--- config.mk ---
export PLATFORM = asap7
export DESIGN_NAME = mdio_responder_flat
export DESIGN_NICKNAME = d
export VERILOG_FILES = /design/src/rtl/mdio_responder_if.sv /design/src/rtl/mdio_responder.sv /design/src/flat_wrapper.sv
export SDC_FILE = /design/constraint.sdc
export NUM_CORES = 1
export LEC_CHECK = 0
export BUFFER_PORTS_ARGS = -buffer_cell BUFx2_ASAP7_75t_R
export CAP_MARGIN = 10
export CORE_UTILIZATION = 29
export CORNER = WC
export DETAILED_ROUTE_END_ITERATION = 10
export PLACE_DENSITY = 0.52
export SYNTH_ARGS = -nofsm -noshare
export SYNTH_HDL_FRONTEND = slang
export SYNTH_SLANG_ARGS = --single-unit
--- constraint.sdc ---
# times in ps, capacitances in fF
create_clock -name sys0_clk -period 9540 [get_ports sys0_clk]
set_input_delay 0 -clock sys0_clk [delete_from_list [all_inputs] [get_ports sys0_clk]]
set_output_delay 0 -clock sys0_clk [all_outputs]
set_load 1 [all_outputs]
--- src/rtl/mdio_responder_if.sv ---
// mdio_responder_if: MDIO pad pins plus the write-commit and busy signals of the PHY-side responder
interface mdio_responder_if;
  logic mdio_mdc;
  logic mdio_mdd_i;
  logic mdio_mdd_o;
  logic mdio_mdd_oe;
  logic wr_valid;
  logic [4:0] wr_addr;
  logic [15:0] wr_data;
  logic busy;
  modport master (
    output mdio_mdc, mdio_mdd_i,
    input mdio_mdd_o, mdio_mdd_oe, wr_valid, wr_addr, wr_data, busy
  );
  modport slave (
    input mdio_mdc, mdio_mdd_i,
    output mdio_mdd_o, mdio_mdd_oe, wr_valid, wr_addr, wr_data, busy
  );
endinterface

--- src/rtl/mdio_responder.sv ---
// mdio_responder: Clause-22 MDIO PHY responder with 32x16 register file; define MDIO_RESP_PRE_SUPPRESS_EN for preamble suppression
module mdio_responder #(
  parameter logic [4:0] PHYAD = 5'd1,
  parameter logic [15:0] PHY_ID1 = 16'h0141,
  parameter logic [15:0] PHY_ID2 = 16'h0CC2
) (
  input logic sys0_clk,
  input logic sys0_rst,
  mdio_responder_if.slave bus
);
  typedef enum logic [2:0] {IDLE, ST2, OP, PHYA, REGA, TA, DATA, SKIP} state_t;
  state_t state, state_nxt;
  logic [1:0] mdc_s, mdd_s;
  logic mdc_d, tick, b, start_ok, rd, rd_nxt, o_nxt, oe_nxt, commit;
  logic [5:0] pre_cnt, pre_cnt_nxt;
  logic [4:0] cnt, cnt_nxt, ra, ra_nxt;
  logic [14:0] sh, sh_nxt;
  logic [15:0] rd_word, wd;
  logic [15:0] regs [32];

  function automatic logic [15:0] rst_val(input int i);
    return i == 0 ? 16'h1140 : i == 1 ? 16'h796D : i == 2 ? PHY_ID1 : i == 3 ? PHY_ID2 : 16'h0;
  endfunction

  assign tick = mdc_s[1] & ~mdc_d;
  assign b = mdd_s[1];
  assign rd_word = ra == 5'd0 ? {1'b0, regs[0][14:0]} : regs[ra];
  assign wd = {sh, b};

`ifdef MDIO_RESP_PRE_SUPPRESS_EN
  logic armed;
  always_ff @(posedge sys0_clk or posedge sys0_rst)
    if (sys0_rst) armed <= 1'b1;
    else if (state != IDLE) armed <= 1'b0;
    else if (tick) armed <= 1'b1;
  assign start_ok = armed;
`else
  assign start_ok = pre_cnt == 6'd32;
`endif

  always_ff @(posedge sys0_clk or posedge sys0_rst)
    if (sys0_rst) begin
      mdc_s <= '0;
      mdd_s <= '0;
      mdc_d <= 1'b0;
    end else begin
      mdc_s <= {mdc_s[0], bus.mdio_mdc};
      mdd_s <= {mdd_s[0], bus.mdio_mdd_i};
      mdc_d <= mdc_s[1];
    end

  always_ff @(posedge sys0_clk or posedge sys0_rst)
    if (sys0_rst) state <= IDLE;
    else state <= state_nxt;

  always_comb begin
    state_nxt = state;
    if (tick)
      case (state)
        IDLE: state_nxt = !b && start_ok ? ST2 : IDLE;
        ST2: state_nxt = b ? OP : IDLE;
        OP: state_nxt = !cnt[0] ? OP : (sh[0] ^ b) ? PHYA : IDLE;
        PHYA: state_nxt = cnt == 5'd4 ? REGA : PHYA;
        REGA: state_nxt = cnt != 5'd4 ? REGA : sh[8:4] == PHYAD ? TA : SKIP;
        TA: state_nxt = cnt[0] ? DATA : TA;
        DATA: state_nxt = cnt == 5'd15 ? IDLE : DATA;
        SKIP: state_nxt = cnt == 5'd17 ? IDLE : SKIP;
      endcase
  end

  always_comb begin
    pre_cnt_nxt = state != IDLE ? 6'd0 : !tick ? pre_cnt : !b ? 6'd0 : pre_cnt == 6'd32 ? pre_cnt : pre_cnt + 6'd1;
    cnt_nxt = state_nxt != state ? 5'd0 : tick ? cnt + 5'd1 : cnt;
    sh_nxt = !tick ? sh : (state == TA && cnt[0]) ? rd_word[14:0] : (state inside {OP, PHYA, REGA, DATA}) ? {sh[13:0], b} : sh;
    ra_nxt = (tick && state == REGA && cnt == 5'd4) ? {sh[3:0], b} : ra;
    rd_nxt = (tick && state == OP && cnt[0]) ? sh[0] : rd;
    o_nxt = !tick ? bus.mdio_mdd_o : state == TA ? (cnt[0] & rd_word[15]) : state == DATA ? ((cnt != 5'd15) & sh[14]) : bus.mdio_mdd_o;
    oe_nxt = !tick ? bus.mdio_mdd_oe : (state == TA && !cnt[0] && rd) ? 1'b1 : (state == DATA && cnt == 5'd15) ? 1'b0 : bus.mdio_mdd_oe;
    commit = tick && state == DATA && cnt == 5'd15 && !rd;
  end

  always_ff @(posedge sys0_clk or posedge sys0_rst)
    if (sys0_rst) begin
      pre_cnt <= '0;
      cnt <= '0;
      sh <= '0;
      ra <= '0;
      rd <= 1'b0;
      bus.mdio_mdd_o <= 1'b0;
      bus.mdio_mdd_oe <= 1'b0;
      bus.wr_valid <= 1'b0;
      bus.wr_addr <= '0;
      bus.wr_data <= '0;
      bus.busy <= 1'b0;
      for (int i = 0; i < 32; i++) regs[i] <= rst_val(i);
    end else begin
      pre_cnt <= pre_cnt_nxt;
      cnt <= cnt_nxt;
      sh <= sh_nxt;
      ra <= ra_nxt;
      rd <= rd_nxt;
      bus.mdio_mdd_o <= o_nxt;
      bus.mdio_mdd_oe <= oe_nxt;
      bus.wr_valid <= commit;
      bus.busy <= state_nxt != IDLE;
      if (commit) begin
        bus.wr_addr <= ra;
        bus.wr_data <= wd;
        if (ra == 5'd0 && wd[15])
          for (int i = 0; i < 32; i++) regs[i] <= rst_val(i);
        else if (ra != 5'd2 && ra != 5'd3)
          regs[ra] <= wd;
      end
    end
endmodule

--- src/flat_wrapper.sv ---
// flat-port wrapper written by rule: the top's interface ports become plain ports
module mdio_responder_flat 
#(
  parameter logic [4:0] PHYAD = 5'd1,
  parameter logic [15:0] PHY_ID1 = 16'h0141,
  parameter logic [15:0] PHY_ID2 = 16'h0CC2
)
  (sys0_clk, sys0_rst, bus_mdio_mdc, bus_mdio_mdd_i, bus_mdio_mdd_o, bus_mdio_mdd_oe, bus_wr_valid, bus_wr_addr, bus_wr_data, bus_busy);
  mdio_responder_if bus_i ();
  input logic sys0_clk;
  input logic sys0_rst;
  input wire logic [$bits(bus_i.mdio_mdc)-1:0] bus_mdio_mdc;
  input wire logic [$bits(bus_i.mdio_mdd_i)-1:0] bus_mdio_mdd_i;
  output wire logic [$bits(bus_i.mdio_mdd_o)-1:0] bus_mdio_mdd_o;
  output wire logic [$bits(bus_i.mdio_mdd_oe)-1:0] bus_mdio_mdd_oe;
  output wire logic [$bits(bus_i.wr_valid)-1:0] bus_wr_valid;
  output wire logic [$bits(bus_i.wr_addr)-1:0] bus_wr_addr;
  output wire logic [$bits(bus_i.wr_data)-1:0] bus_wr_data;
  output wire logic [$bits(bus_i.busy)-1:0] bus_busy;
  assign bus_i.mdio_mdc = bus_mdio_mdc;
  assign bus_i.mdio_mdd_i = bus_mdio_mdd_i;
  assign bus_mdio_mdd_o = bus_i.mdio_mdd_o;
  assign bus_mdio_mdd_oe = bus_i.mdio_mdd_oe;
  assign bus_wr_valid = bus_i.wr_valid;
  assign bus_wr_addr = bus_i.wr_addr;
  assign bus_wr_data = bus_i.wr_data;
  assign bus_busy = bus_i.busy;
  mdio_responder #(.PHYAD(PHYAD), .PHY_ID1(PHY_ID1), .PHY_ID2(PHY_ID2)) u_core (.sys0_clk(sys0_clk), .sys0_rst(sys0_rst), .bus(bus_i));
endmodule
### Yosys cells after proc, flatten, opt, wreduce, memory -nomap -nowiden

Cells that the tools add are included.

| word-level totals | value |
|---|---|
| register bits | 577 |
| bits of input ports | 4 |
| output and inout port bits | 25 |
| logic and storage cells | 142 |

| cells by class | value |
|---|---|
| add/sub/neg operators | 2 |
| $lt $le $gt $ge | 2 |
| eq/ne operators | 18 |
| multiplexer cells | 33 |
| bitwise operators | 6 |
| reductions and logical operators | 34 |

Operators with widths:

| operator | number |
|---|---|
| $mux W512 | 2 |
| $bwmux W512 | 1 |
| $bmux W16 S5 | 1 |
| $demux W16 S5 | 1 |
| $mux W16 | 4 |
| $mux W15 | 2 |
| $mux W6 | 4 |
| $pmux W3 S8 | 1 |
| $mux W3 | 6 |
| $logic_and A1 B1 Y1 | 15 |
| $eq A3 B3 Y1 const B | 4 |
| $reduce_bool A2 Y1 | 6 |
| $mux W5 | 2 |
| $ne A5 B2 Y1 const B | 2 |
| $reduce_and A2 Y1 | 5 |
| $mux W2 | 4 |
| $add A6 B1 Y6 const B | 1 |
| $eq A3 B2 Y1 const B | 2 |
| $eq A6 B6 Y1 const B | 1 |
| $ge A6 B6 Y1 const B | 1 |
| $lt A6 B1 Y1 const B | 1 |
| $not A5 Y6 | 1 |
| $reduce_bool A3 Y1 | 2 |
| $add A5 B1 Y5 const B | 1 |
| 17 further kinds | 25 |

### Longest topological paths before layout

Gate-level depths: netlist (run 1).

| logic depth | value |
|---|---|
| word-level depth | 8 |
| mapped depth | 11 |
| depth with buffers taken out | 7 |

### Least setup slack after synthesis (run 1)

Ideal clock, no wire load.

| timing | value |
|---|---|
| path type | reg2reg |
| from | reg u_core.cnt[3] |
| to | reg u_core.regs[334] in the netlist's numbering |
| library setup time | 35.7 ps |
| arrival | 555.4 ps |
| required time | 9504.3 ps |
| path slack | 8948.9 ps |
| stages on the path, launching flop included | 9 |
| buffers on the path | 2 |
| clock period less this slack | 591.1 ps |
| path through | DFFASRHQNx1 OR2x2 OR5x1 OR5x1 BUFx3 OR4x2 BUFx6f OR3x1 NAND2x2 |

| between the ends | value |
|---|---|
| word-level cells in the longest chain between the ends | 4 |

RTL lines:

| item | RTL line | source |
|---|---|---|
| from (decl) | mdio_responder.sv:16 | `logic [4:0] cnt, cnt_nxt, ra, ra_nxt;` |
| from (signal assigned) | mdio_responder.sv:98 | `cnt <= cnt_nxt;` |
| $eq A5 B4 Y1 | mdio_responder.sv:79 | `commit = tick && state == DATA && cnt == 5'd15 && !rd;` |
| $logic_and A1 B1 Y1 (2 in series) | mdio_responder.sv:79 |  |
| $reduce_and A2 Y1 (no source line) | -- |  |
| to (signal, indexed assignment) | mdio_responder.sv:112 | `regs[ra] <= wd;` |
| to (decl) | mdio_responder.sv:19 | `logic [15:0] regs [32];` |

Every way passes these cells.
A chain may end at the register's enable or synchronous reset.

### Worst setup path after layout (run 1)

| timing | value |
|---|---|
| from | reg u_core.ra[4] |
| to | reg u_core.regs[277] in the netlist's numbering |

| between the ends | value |
|---|---|
| word-level cells in the longest chain between the ends | 8 |
| elaborated cells between the ends (all ways) | 16 |
| those cells by class | order compare: 2; eq/ne: 2; mux: 5; bitwise: 1; reduce/logical: 6 |

RTL lines:

| item | RTL line | source |
|---|---|---|
| from (decl) | mdio_responder.sv:16 |  |
| from (signal assigned) | mdio_responder.sv:100 | `ra <= ra_nxt;` |
| $not A5 Y6 (not written as such) | mdio_responder.sv:112 |  |
| $ge A6 B6 Y1 (not written as such) or $lt A6 B1 Y1 (tied branches) | mdio_responder.sv:112 |  |
| $logic_and A1 B1 Y1 (not written as such) | mdio_responder.sv:112 |  |
| $mux W16 (not written as such) | mdio_responder.sv:112 |  |
| $demux W16 S5 | mdio_responder.sv:112 |  |
| $bwmux W512 | mdio_responder.sv:112 |  |
| $mux W512 | mdio_responder.sv:111 | `else if (ra != 5'd2 && ra != 5'd3)` |
| $mux W512 | mdio_responder.sv:109 | `if (ra == 5'd0 && wd[15])` |

Several ways; a longest one is shown, not always the timed one. The select of a mux whose other input is x is not followed.

==> results.sh, run 1 <==
export IMPL_outcome="finished with violations"
export IMPL_violations="max-slew violations"
export IMPL_drive_above_1_share_pct=17.5
export IMPL_worstHoldStart="bus_mdio_mdd_i"
export IMPL_p_per_area_nw_per_um2=221
export IMPL_htree_levels=2
export IMPL_grt_usage_pct=9.23
export IMPL_m2Wirelength_um=5340
export IMPL_rrSetupSlack_ps=8544
export IMPL_wl_m4_um=1500
export IMPL_dp_hpwl_um=8230
export IMPL_dp_cells=3865
export IMPL_hold_class="input pin to register"
export IMPL_synth_cells=3126
export IMPL_final_hold_violation_count=0
export IMPL_syn_area_um2=452
export IMPL_yosysMostFrequentCell="DFFASRHQNx1"
export IMPL_antennaDiodeCount=0
export IMPL_post_drt_wl_per_cell_um=3.46
export IMPL_synth_compound_area_share_pct=24.2
export IMPL_slew_limit_headroom_pct=-0.987
export IMPL_worstSetupPathType="register to register"
export IMPL_clkPwrFrac_pct=42.2
export IMPL_postRouteAntennaNets=0
export IMPL_fill_cells=6951
export IMPL_dr_wl_m3_um=6600
export IMPL_yosysSeqAreaShare_pct=48.3
export IMPL_totalWireLength_um=13600
export IMPL_p_seq_share_pct=33.0
export IMPL_core_area_um2=1540
export IMPL_peakVddDrop_mv=0.130
export IMPL_design_die_area_um2=1720
export IMPL_ios=29
export IMPL_tritoncts="built"
export IMPL_clkLatencyLatePin_ps=140
export IMPL_numPortBuffers=28
export IMPL_layout_cells_non_filler=3945
export IMPL_critPathCaptureType="register"
export IMPL_fin_crit_sh_pct=10.4
export IMPL_cts_buffers=37
export IMPL_worst_pin_slew_ps=323
export IMPL_synthTopCellsByArea="DFFASRHQNx1 48%, OAI21x1 10%, OR3x1 8.1%"
export IMPL_postCtsSetupBuffers=0
export IMPL_cap_violations=0
export IMPL_vias=33900
export IMPL_synth_fa_ha_area_share_pct=0
export IMPL_die_x_um=41.5
export IMPL_synth_comb_area_leader="compound AO/OA/AOI/OAI gates"
export IMPL_grt_overflow=0
export IMPL_drc=0
export IMPL_cp_required_ps=9659
export IMPL_first_iter_violations=908
export IMPL_clock_skew_ps=12.5
export IMPL_synth_simple_area_share_pct=19.3
export IMPL_grt_pass1_vias=27200
export IMPL_synthXorXnorAreaFrac_pct=0.178
export IMPL_p_leak_nw=5710
export IMPL_synth_area_leader_cell="DFFASRHQNx1"
export IMPL_slew_viol_final=19
export IMPL_synthFlopType="DFFASRHQNx1"
export IMPL_crit_start="u_core.ra[4]$_DFFE_PP0P_"
export IMPL_p_switching_w=0.0000415
export IMPL_fp_dieH_um=41.5
export IMPL_rr_worst_depth=8
export IMPL_viasPerCell=8.58
export IMPL_crit_path_max_fanout=89
export IMPL_drt_pass1_iterations=4
export IMPL_numClockSinks=576
export IMPL_switching_share_pct=38.5
export IMPL_period_minus_slack_ps=996
export IMPL_synth_top_area_share_pct=48.3
export IMPL_finalSetupViolCount=0
export IMPL_synthTopCellsByCount="576 x DFFASRHQNx1, 420 x OR3x1, 400 x OAI21x1"
export IMPL_ys_seq_elements=576
export IMPL_area_delta_synth_final_pct=8.32
export IMPL_p_int_w=0.0000607
export IMPL_cts_root_buffer_cell="BUFx8"
export IMPL_r2r_start="u_core.ra[4]$_DFFE_PP0P_"
export IMPL_grt_max_degree=90
export IMPL_syn_area_per_cell_um2=0.144
export IMPL_synthArstFlopShare_pct=100
export IMPL_layout_nets=3562
export IMPL_cp_start_kind="register"
export IMPL_clk_path_buf_depth=3
export IMPL_critPathArrivalTime_ps=1115
export IMPL_grt_first_pass_wirelength_um=19000
export IMPL_initial_core_util_pct=29.3
export IMPL_combinationalPowerShare_pct=24.8
export IMPL_r2r_end="u_core.regs[277]$_DFFE_PP0P_"
export IMPL_finalSetupTns_ps=0
export IMPL_synth_distinct_cells=38
export IMPL_hold_path_depth=7
export IMPL_ys_warn_count=1
export IMPL_path_clk_slew_ps=24
export IMPL_whs_endpoint="u_core.mdd_s[0]$_DFF_PP0_"
export IMPL_fmax_mhz=1000
export IMPL_rsz0062_at_grt="no"
export IMPL_gp_congestion=0.577
export IMPL_row_count=145
metrics by stage:
stage          instance area, um^2  setup WS, ps  utilization, %  hold WS (ps)  total power (W)
2_1_floorplan                  477          6001               -         -18.9        0.0000565
3_3_place_gp                   473          8607            30.7          6.88        0.0000628
3_5_place_dp                   473          8595            30.7          6.99        0.0000628
4_1_cts                        489          8586            31.7          8.31         0.000108
5_1_grt                        489          8520            31.7          10.8         0.000111
6_report                       489          8544            31.7          20.8         0.000108
routing by layer:
layer	global-route usage, %	part of all wire (%)
M2	23.2	39
M3	18.3	48
M4	2.39	11
M5	1.11	1.4
M6	0	0.059
M7	0	0
worst max-delay path by stage:
stage	end	slack, ps
after floorplan	u_core.regs[449]$_DFFE_PP1P_	6001
after global placement	u_core.regs[282]$_DFFE_PP0P_	8607
after detailed placement	u_core.regs[277]$_DFFE_PP0P_	8595
after CTS	u_core.regs[277]$_DFFE_PP0P_	8586
after global routing	u_core.regs[309]$_DFFE_PP0P_	8520
final	u_core.regs[277]$_DFFE_PP0P_	8544
cells by family (layout without fill, tap and decap cells):
family,count (synthesis),after routing
flip-flops,576,576
buffers and inverters,590,471
AO/OA/AOI/OAI,975,975
XOR/XNOR,5,5
AND/OR/NAND/NOR,979,979
other,1,576
cell usage in the layout (no fill, tap or decap), types with 32 or more instances in the layout:
cell / Yosys / layout
AND2x2: 44 / 44
AND3x1: 132 / 132
AO21x1: 161 / 161
BUFx16f: 0 / 32
BUFx2: 261 / 90
DFFASRHQNx1: 576 / 576
INVx1: 279 / 276
NAND2x1: 260 / 260
OA211x2: 218 / 218
OA21x2: 109 / 109
OAI21x1: 400 / 400
OR2x2: 45 / 45
OR3x1: 420 / 420
TIEHIx1: 1 / 576
what timing repair did:
item / in CTS / in global routing
hold endpoints to repair: 47 / 0
endpoints found under the setup margin: 0 / 0
hold buffers: 17 / 0
flip-flops by register name, indices dropped and copies added, names as in the netlist:
name	count
u_core.state	3
u_core.ra	5
u_core.bus.busy	1
u_core.regs	511
u_core.pre_cnt	6
u_core.rd	1
u_core.bus.mdio_mdd_oe	1
u_core.bus.wr_addr	5
u_core.mdc_s	2
u_core.sh	15
u_core.bus.wr_data	16
u_core.mdc_d	1
u_core.bus.wr_valid	1
u_core.cnt	5
u_core.mdd_s	2
u_core.bus.mdio_mdd_o	1
critical path, cell delays in order (launching register included):
cell,delay (ps)
DFFASRHQNx1,182
AND3x1,142
AND3x1,89
AND2x2,80
AND2x2,75
BUFx5,124
BUFx5,147
OR3x1,59
OAI21x1,17
power groups by stage:
| stage | clock (W) | sequential, W | combinational, W |
|---|---|---|---|
| floorplan | 0 | 0.0000348 | 0.0000217 |
| global placement | 0 | 0.0000364 | 0.0000265 |
| detailed placement | 0 | 0.0000363 | 0.0000265 |
| CTS | 0.0000461 | 0.0000356 | 0.0000266 |
| global route | 0.0000478 | 0.0000357 | 0.0000276 |
| finish | 0.0000455 | 0.0000356 | 0.0000268 |
cell type report:
type                       count  area, um^2  share of cell area, %
multi-input combinational   1959         197                   40.3
tap                          363        10.6                   2.16
inverter                     283        12.6                   2.57
timing repair buffer         125        10.5                   2.14
clock buffer                  55        14.2                   2.90
tie                          576        25.2                   5.15
sequential                   576         218                   44.6
clock inverter                 8       0.685                  0.140
Power figures use the tool's default switching activity.
==> inputs of run 2 (changes only) <==
--- a/config.mk
+++ b/config.mk
@@ -10,7 +10,7 @@
 export CORE_UTILIZATION = 29
 export CORNER = WC
 export DETAILED_ROUTE_END_ITERATION = 10
-export PLACE_DENSITY = 0.52
+export PLACE_DENSITY = 0.54
 export SYNTH_ARGS = -nofsm -noshare
 export SYNTH_HDL_FRONTEND = slang
 export SYNTH_SLANG_ARGS = --single-unit
==> constraint.sdc (replaced) <==
# times in ps, capacitances in fF
create_clock -name sys0_clk -period 880 [get_ports sys0_clk]
set_input_delay 0 -clock sys0_clk [delete_from_list [all_inputs] [get_ports sys0_clk]]
set_output_delay 0 -clock sys0_clk [all_outputs]
set_load 1 [all_outputs]
==> run 2 against run 1 <==
Against the previous run:
- the flow still finishes with violations (max-slew violations)
- clock skew increased by 2.3 ps
- setup slack got worse by 8400 ps
- critical path depth unchanged
- largest cell class unchanged
- critical path type unchanged
==> results.sh, run 2 (synthesis gave the netlist of run 1 again) <==
export IMPL_viasPerCell=8.67
export IMPL_grt_pass1_vias=27800
export IMPL_cp_start_kind="register"
export IMPL_crit_path_max_fanout=69
export IMPL_critPathCaptureType="register"
export IMPL_ios=29
export IMPL_rrSetupSlack_ps=129
export IMPL_whs_endpoint="u_core.mdc_s[0]$_DFF_PP0_"
export IMPL_antennaDiodeCount=0
export IMPL_slew_limit_headroom_pct=-5.39
export IMPL_hold_class="input pin to register"
export IMPL_clk_path_buf_depth=3
export IMPL_fin_util_pct=31.9
export IMPL_design_die_area_um2=1720
export IMPL_grtUsagem3_pct=18.8
export IMPL_drt_pass1_iterations=4
export IMPL_fp_dieH_um=41.5
export IMPL_grt_max_degree=99
export IMPL_grt_first_pass_wirelength_um=19500
export IMPL_whs_ps=19.8
export IMPL_totalWireLength_um=14000
export IMPL_drive_above_1_share_pct=18.1
export IMPL_regMostFlops="u_core.regs"
export IMPL_finalSetupViolCount=0
export IMPL_final_cell_mix="576 x DFFASRHQNx1, 576 x TIEHIx1, 420 x OR3x1"
export IMPL_cts_hold_buf=16
export IMPL_fmax_mhz=1330
export IMPL_r2r_start="u_core.ra[1]$_DFFE_PP0P_"
export IMPL_cp_num_buf_inv=2
export IMPL_htree_levels=2
export IMPL_cts_root_buffer_cell="BUFx8"
export IMPL_dp_hpwl_um=8540
export IMPL_largest_register_ffs=511
export IMPL_crit_slowest_cell="BUFx5"
export IMPL_p_switching_w=0.000451
export IMPL_postCtsSetupBuffers=0
export IMPL_die_x_um=41.5
export IMPL_clock_skew_ps=14.8
export IMPL_top_usage_layer="M2"
export IMPL_power_total_w=0.00110
export IMPL_clkPwrFrac_pct=43.1
export IMPL_numClockSinks=576
export IMPL_final_hold_violation_count=0
export IMPL_fin_crit_sh_pct=85.3
export IMPL_setup_slack_ps=129
export IMPL_post_drt_wl_per_cell_um=3.53
export IMPL_p_per_area_nw_per_um2=2240
export IMPL_cts_buffers=36
export IMPL_use_m2_pct=23.6
export IMPL_first_iter_violations=1052
export IMPL_rr_worst_depth=8
export IMPL_core_area_um2=1540
export IMPL_cap_violations=0
export IMPL_vias=34400
export IMPL_gp_congestion=0.591
export IMPL_layout_nets=3588
export IMPL_switching_share_pct=41.1
export IMPL_r2r_end="u_core.sh[6]$_DFFE_PP0P_"
export IMPL_grtUsagem4_pct=3.00
export IMPL_slowest_delay_ps=138
export IMPL_period_minus_slack_ps=751
export IMPL_rsz0062_at_grt="no"
export IMPL_violations="max-slew violations"
export IMPL_combinationalPowerShare_pct=23.2
export IMPL_outcome="finished with violations"
export IMPL_slew_viol_final=58
export IMPL_postRouteAntennaNets=0
export IMPL_path_clk_slew_ps=23
export IMPL_worstHoldStart="bus_mdio_mdc"
export IMPL_p_int_w=0.000642
export IMPL_drc=0
export IMPL_p_seq_share_pct=33.6
export IMPL_worstSetupPathType="register to register"
export IMPL_numPortBuffers=28
export IMPL_area_delta_synth_final_pct=8.85
export IMPL_initial_core_util_pct=29.3
export IMPL_hold_path_depth=7
export IMPL_tritoncts="built"
export IMPL_largestRegisters="u_core.regs: 511 flops, u_core.bus.wr_data: 16 flops, u_core.sh: 15 flops"
export IMPL_crit_chain="BUFx5, BUFx5, NAND2x1, OA211x2, OA21x2, OR4x1, OR4x1, AO22x1"
export IMPL_fill_cells=7017
export IMPL_preCtsSetupSlack_ps=169
export IMPL_clkLatencyLatePin_ps=143
export IMPL_grt_overflow=0
export IMPL_critPathArrivalTime_ps=875
export IMPL_cp_required_ps=1004
export IMPL_row_count=145
export IMPL_finalSetupTns_ps=0
export IMPL_crit_family="buffers and inverters"
export IMPL_peakVddDrop_mv=1.44
export IMPL_grt_usage_pct=9.50
export IMPL_p_leak_nw=5790
export IMPL_worst_pin_slew_ps=337
## run 2: cell types whose count changed in the layout (fill, tap and decap cells not counted), moves of 2 or more
cell / delta
BUFx6f: +10
BUFx8: -4
BUFx2: +15
BUFx10: -3
BUFx5: +2
BUFx3: +4
## run 2: power by group through the flow
stage          logic [W]  registers [W]  clock network (W)
6_report        0.000255       0.000370           0.000474
5_1_grt         0.000263       0.000370           0.000496
4_1_cts         0.000253       0.000370           0.000477
3_5_place_dp    0.000252       0.000378                  0
3_3_place_gp    0.000253       0.000378                  0
2_1_floorplan   0.000189       0.000367                  0
## run 2: worst max-delay path by stage
stage,cells after the start,endpoint,from
global placement,8,u_core.sh[13]$_DFFE_PP0P_,u_core.ra[1]$_DFFE_PP0P_
CTS,8,u_core.sh[13]$_DFFE_PP0P_,u_core.ra[1]$_DFFE_PP0P_
detailed placement,8,u_core.sh[13]$_DFFE_PP0P_,u_core.ra[1]$_DFFE_PP0P_
global route,8,u_core.sh[13]$_DFFE_PP0P_,u_core.ra[1]$_DFFE_PP0P_
floorplan,1,u_core.regs[449]$_DFFE_PP1P_,sys0_rst
finish,8,u_core.sh[6]$_DFFE_PP0P_,u_core.ra[1]$_DFFE_PP0P_
## run 2: area by class of cell
cell class	count	area (um^2)	area share (%)
clock inverters	10	0.933	0.190
repair buffers	152	13.3	2.70
inverters	283	12.9	2.62
multi-input cells	1959	197	40.1
tie cells	576	25.2	5.12
clock buffers	52	13.2	2.68
flip-flops and latches	576	218	44.4
well taps	363	10.6	2.15
## run 2: worst min-delay path: stages
cell and delay (ps):
BUFx2 23, BUFx2 26, BUFx2 26, BUFx2 26, BUFx2 26, BUFx2 26, BUFx2 27
## run 2: metal layers
| layer | part of all wire (%) | vias to the layer above | routed length (um) |
|---|---|---|---|
| M7 | 0 | - | 0 |
| M6 | 0 | 0 | 0 |
| M5 | 1.3 | 2 | 180 |
| M4 | 13 | 132 | 1820 |
| M3 | 48 | 2702 | 6720 |
| M2 | 38 | 20500 | 5290 |
| M1 | - | 11100 | - |
## run 2: through the flow
stage	cells	area, um^2
finish	3971	492
CTS	3971	492
floorplan	3701	477
detailed placement	3893	476
global placement	3893	476
global route	3971	492
==> inputs of run 3 (changes only) <==
--- a/config.mk
+++ b/config.mk
@@ -11,6 +11,7 @@
 export CORNER = WC
 export DETAILED_ROUTE_END_ITERATION = 10
 export PLACE_DENSITY = 0.54
+export RECOVER_POWER = 25
 export SYNTH_ARGS = -nofsm -noshare
 export SYNTH_HDL_FRONTEND = slang
 export SYNTH_SLANG_ARGS = --single-unit
==> run 3 against run 2 <==
Against the previous run:
- setup slack better by 6.3 ps
- critical path depth unchanged
- the run still ends with max-slew violations unresolved
- non-clock buffer count did not move
- largest cell class unchanged
- cell count did not move
- maximum frequency rose by 0.85%
- via count is essentially flat
- first-iteration DRC count is 2.3% higher
- wire length about the same
==> results.sh, run 3 (synthesis gave the netlist of run 1 again) <==
export IMPL_outcome="finished with violations"
export IMPL_violations="max-slew violations"
export IMPL_clkLatencyLatePin_ps=143
export IMPL_worst_pin_slew_ps=492
export IMPL_cts_buffers=36
export IMPL_drive_above_1_share_pct=18.1
export IMPL_viasPerCell=8.67
export IMPL_drc=0
export IMPL_hold_class="input pin to register"
export IMPL_drt_pass1_iterations=4
export IMPL_cp_required_ps=1005
export IMPL_ios=29
export IMPL_critPathArrivalTime_ps=869
export IMPL_numPortBuffers=28
export IMPL_post_drt_wl_per_cell_um=3.53
export IMPL_whs_ps=19.9
export IMPL_period_minus_slack_ps=745
export IMPL_slew_limit_headroom_pct=-53.7
export IMPL_fin_util_pct=31.8
export IMPL_worstSetupPathType="register to register"
export IMPL_first_iter_violations=1076
export IMPL_grt_usage_pct=9.50
export IMPL_numClockSinks=576
export IMPL_dp_hpwl_um=8540
export IMPL_critPathCaptureType="register"
export IMPL_cp_start_kind="register"
export IMPL_final_cell_mix="576 x DFFASRHQNx1, 576 x TIEHIx1, 420 x OR3x1"
export IMPL_fin_area_um2=491
export IMPL_p_per_area_nw_per_um2=2240
export IMPL_clock_skew_ps=15.8
export IMPL_finalSetupTns_ps=0
export IMPL_power_total_w=0.00110
export IMPL_area_delta_synth_final_pct=8.69
export IMPL_peakVddDrop_mv=1.44
export IMPL_rsz0062_at_grt="no"
export IMPL_htree_levels=2
export IMPL_postCtsSetupBuffers=0
export IMPL_cap_violations=0
export IMPL_grt_first_pass_wirelength_um=19500
export IMPL_fin_crit_sh_pct=84.6
export IMPL_largest_register_ffs=511
export IMPL_totalWireLength_um=14000
export IMPL_gp_congestion=0.591
export IMPL_p_leak_nw=5780
export IMPL_fp_dieH_um=41.5
export IMPL_postRouteAntennaNets=0
export IMPL_design_die_area_um2=1720
export IMPL_slew_viol_final=288
export IMPL_grt_max_degree=99
export IMPL_clk_path_buf_depth=3
export IMPL_regMostFlops="u_core.regs"
export IMPL_core_area_um2=1540
export IMPL_crit_path_max_fanout=74
export IMPL_largestRegisters="u_core.regs: 511 flops, u_core.bus.wr_data: 16 flops, u_core.sh: 15 flops"
export IMPL_cts_root_buffer_cell="BUFx8"
export IMPL_fmax_mhz=1340
export IMPL_path_clk_slew_ps=23
export IMPL_die_x_um=41.5
export IMPL_place_area_um2=476
export IMPL_final_hold_violation_count=0
export IMPL_row_count=145
export IMPL_initial_core_util_pct=29.3
export IMPL_tritoncts="built"
export IMPL_antennaDiodeCount=0
export IMPL_finalSetupViolCount=0
export IMPL_layout_nets=3588
export IMPL_grt_overflow=0
export IMPL_grt_pass1_vias=27800
export IMPL_vias=34400
[run 3: cell count changes in the layout (fill, tap and decap cells not counted)]
cell,previous run,this run
BUFx2,105,112
INVx1,276,277
BUFx5,22,16
BUFx8,10,9
CKINVDCx14,1,0
[run 3: critical path, cell delays in order, from the launching register on]
cell	delay [ps]
DFFASRHQNx1	104
BUFx5	112
BUFx5	155
NAND2x1	26
OA211x2	61
AO21x1	40
AO222x2	64
OR5x1	69
AO22x1	43
[run 3: worst paths after layout]
check	from	endpoint	slack, ps	depth (start not counted)
setup / recovery	u_core.ra[1]$_DFFE_PP0P_	u_core.sh[13]$_DFFE_PP0P_	135	8
hold / removal	bus_mdio_mdd_i	u_core.mdd_s[0]$_DFF_PP0_	20	7
setup reg to reg	u_core.ra[1]$_DFFE_PP0P_	u_core.sh[13]$_DFFE_PP0P_	135	8
hold reg to reg	u_core.mdd_s[0]$_DFF_PP0_	u_core.mdd_s[1]$_DFF_PP0_	68	1
max in group asynchronous	sys0_rst	u_core.regs[266]$_DFFE_PP0P_	398	7
min in group asynchronous	sys0_rst	u_core.regs[58]$_DFFE_PP0P_	124	6
[run 3: repair_timing]
item,4_1_cts,5_1_grt
setup endpoints to repair,0,0
hold buffers,16,0
hold endpoints to repair,169,0
[run 3: stage by stage]
stage / std cells / setup slack, ps
detailed placement: 3893 / 169
floorplan: 3701 / 163
global route: 3971 / 113
global placement: 3893 / 171
CTS: 3971 / 159
finish: 3971 / 135
[run 3: cell type report]
| cell class | count | area, um^2 |
|---|---|---|
| clock buffer | 52 | 13.2 |
| multi-input combinational | 1959 | 197 |
| tap | 363 | 10.6 |
| timing repair buffer | 152 | 12.9 |
| fill | 7025 | 1050 |
| tie | 576 | 25.2 |
| sequential | 576 | 218 |
| inverter | 283 | 12.5 |
| clock inverter | 10 | 0.933 |
[run 3: power breakdown]
part | total [W] | internal [W] | switching (W)
Sequential | 0.000370 | 0.000352 | 0.0000163
Clock | 0.000474 | 0.000248 | 0.000226
Combinational | 0.000254 | 0.0000416 | 0.000208
Total | 0.00110 | 0.000642 | 0.000451
[run 3: layer usage]
layer,vias up,global-route usage [%],wire (um)
M4,118,3.00,1810
M7,-,0,0
M3,2668,18.8,6720
M6,0,0,0
M2,20500,23.6,5290
M5,2,0.983,178
M1,11100,-,-
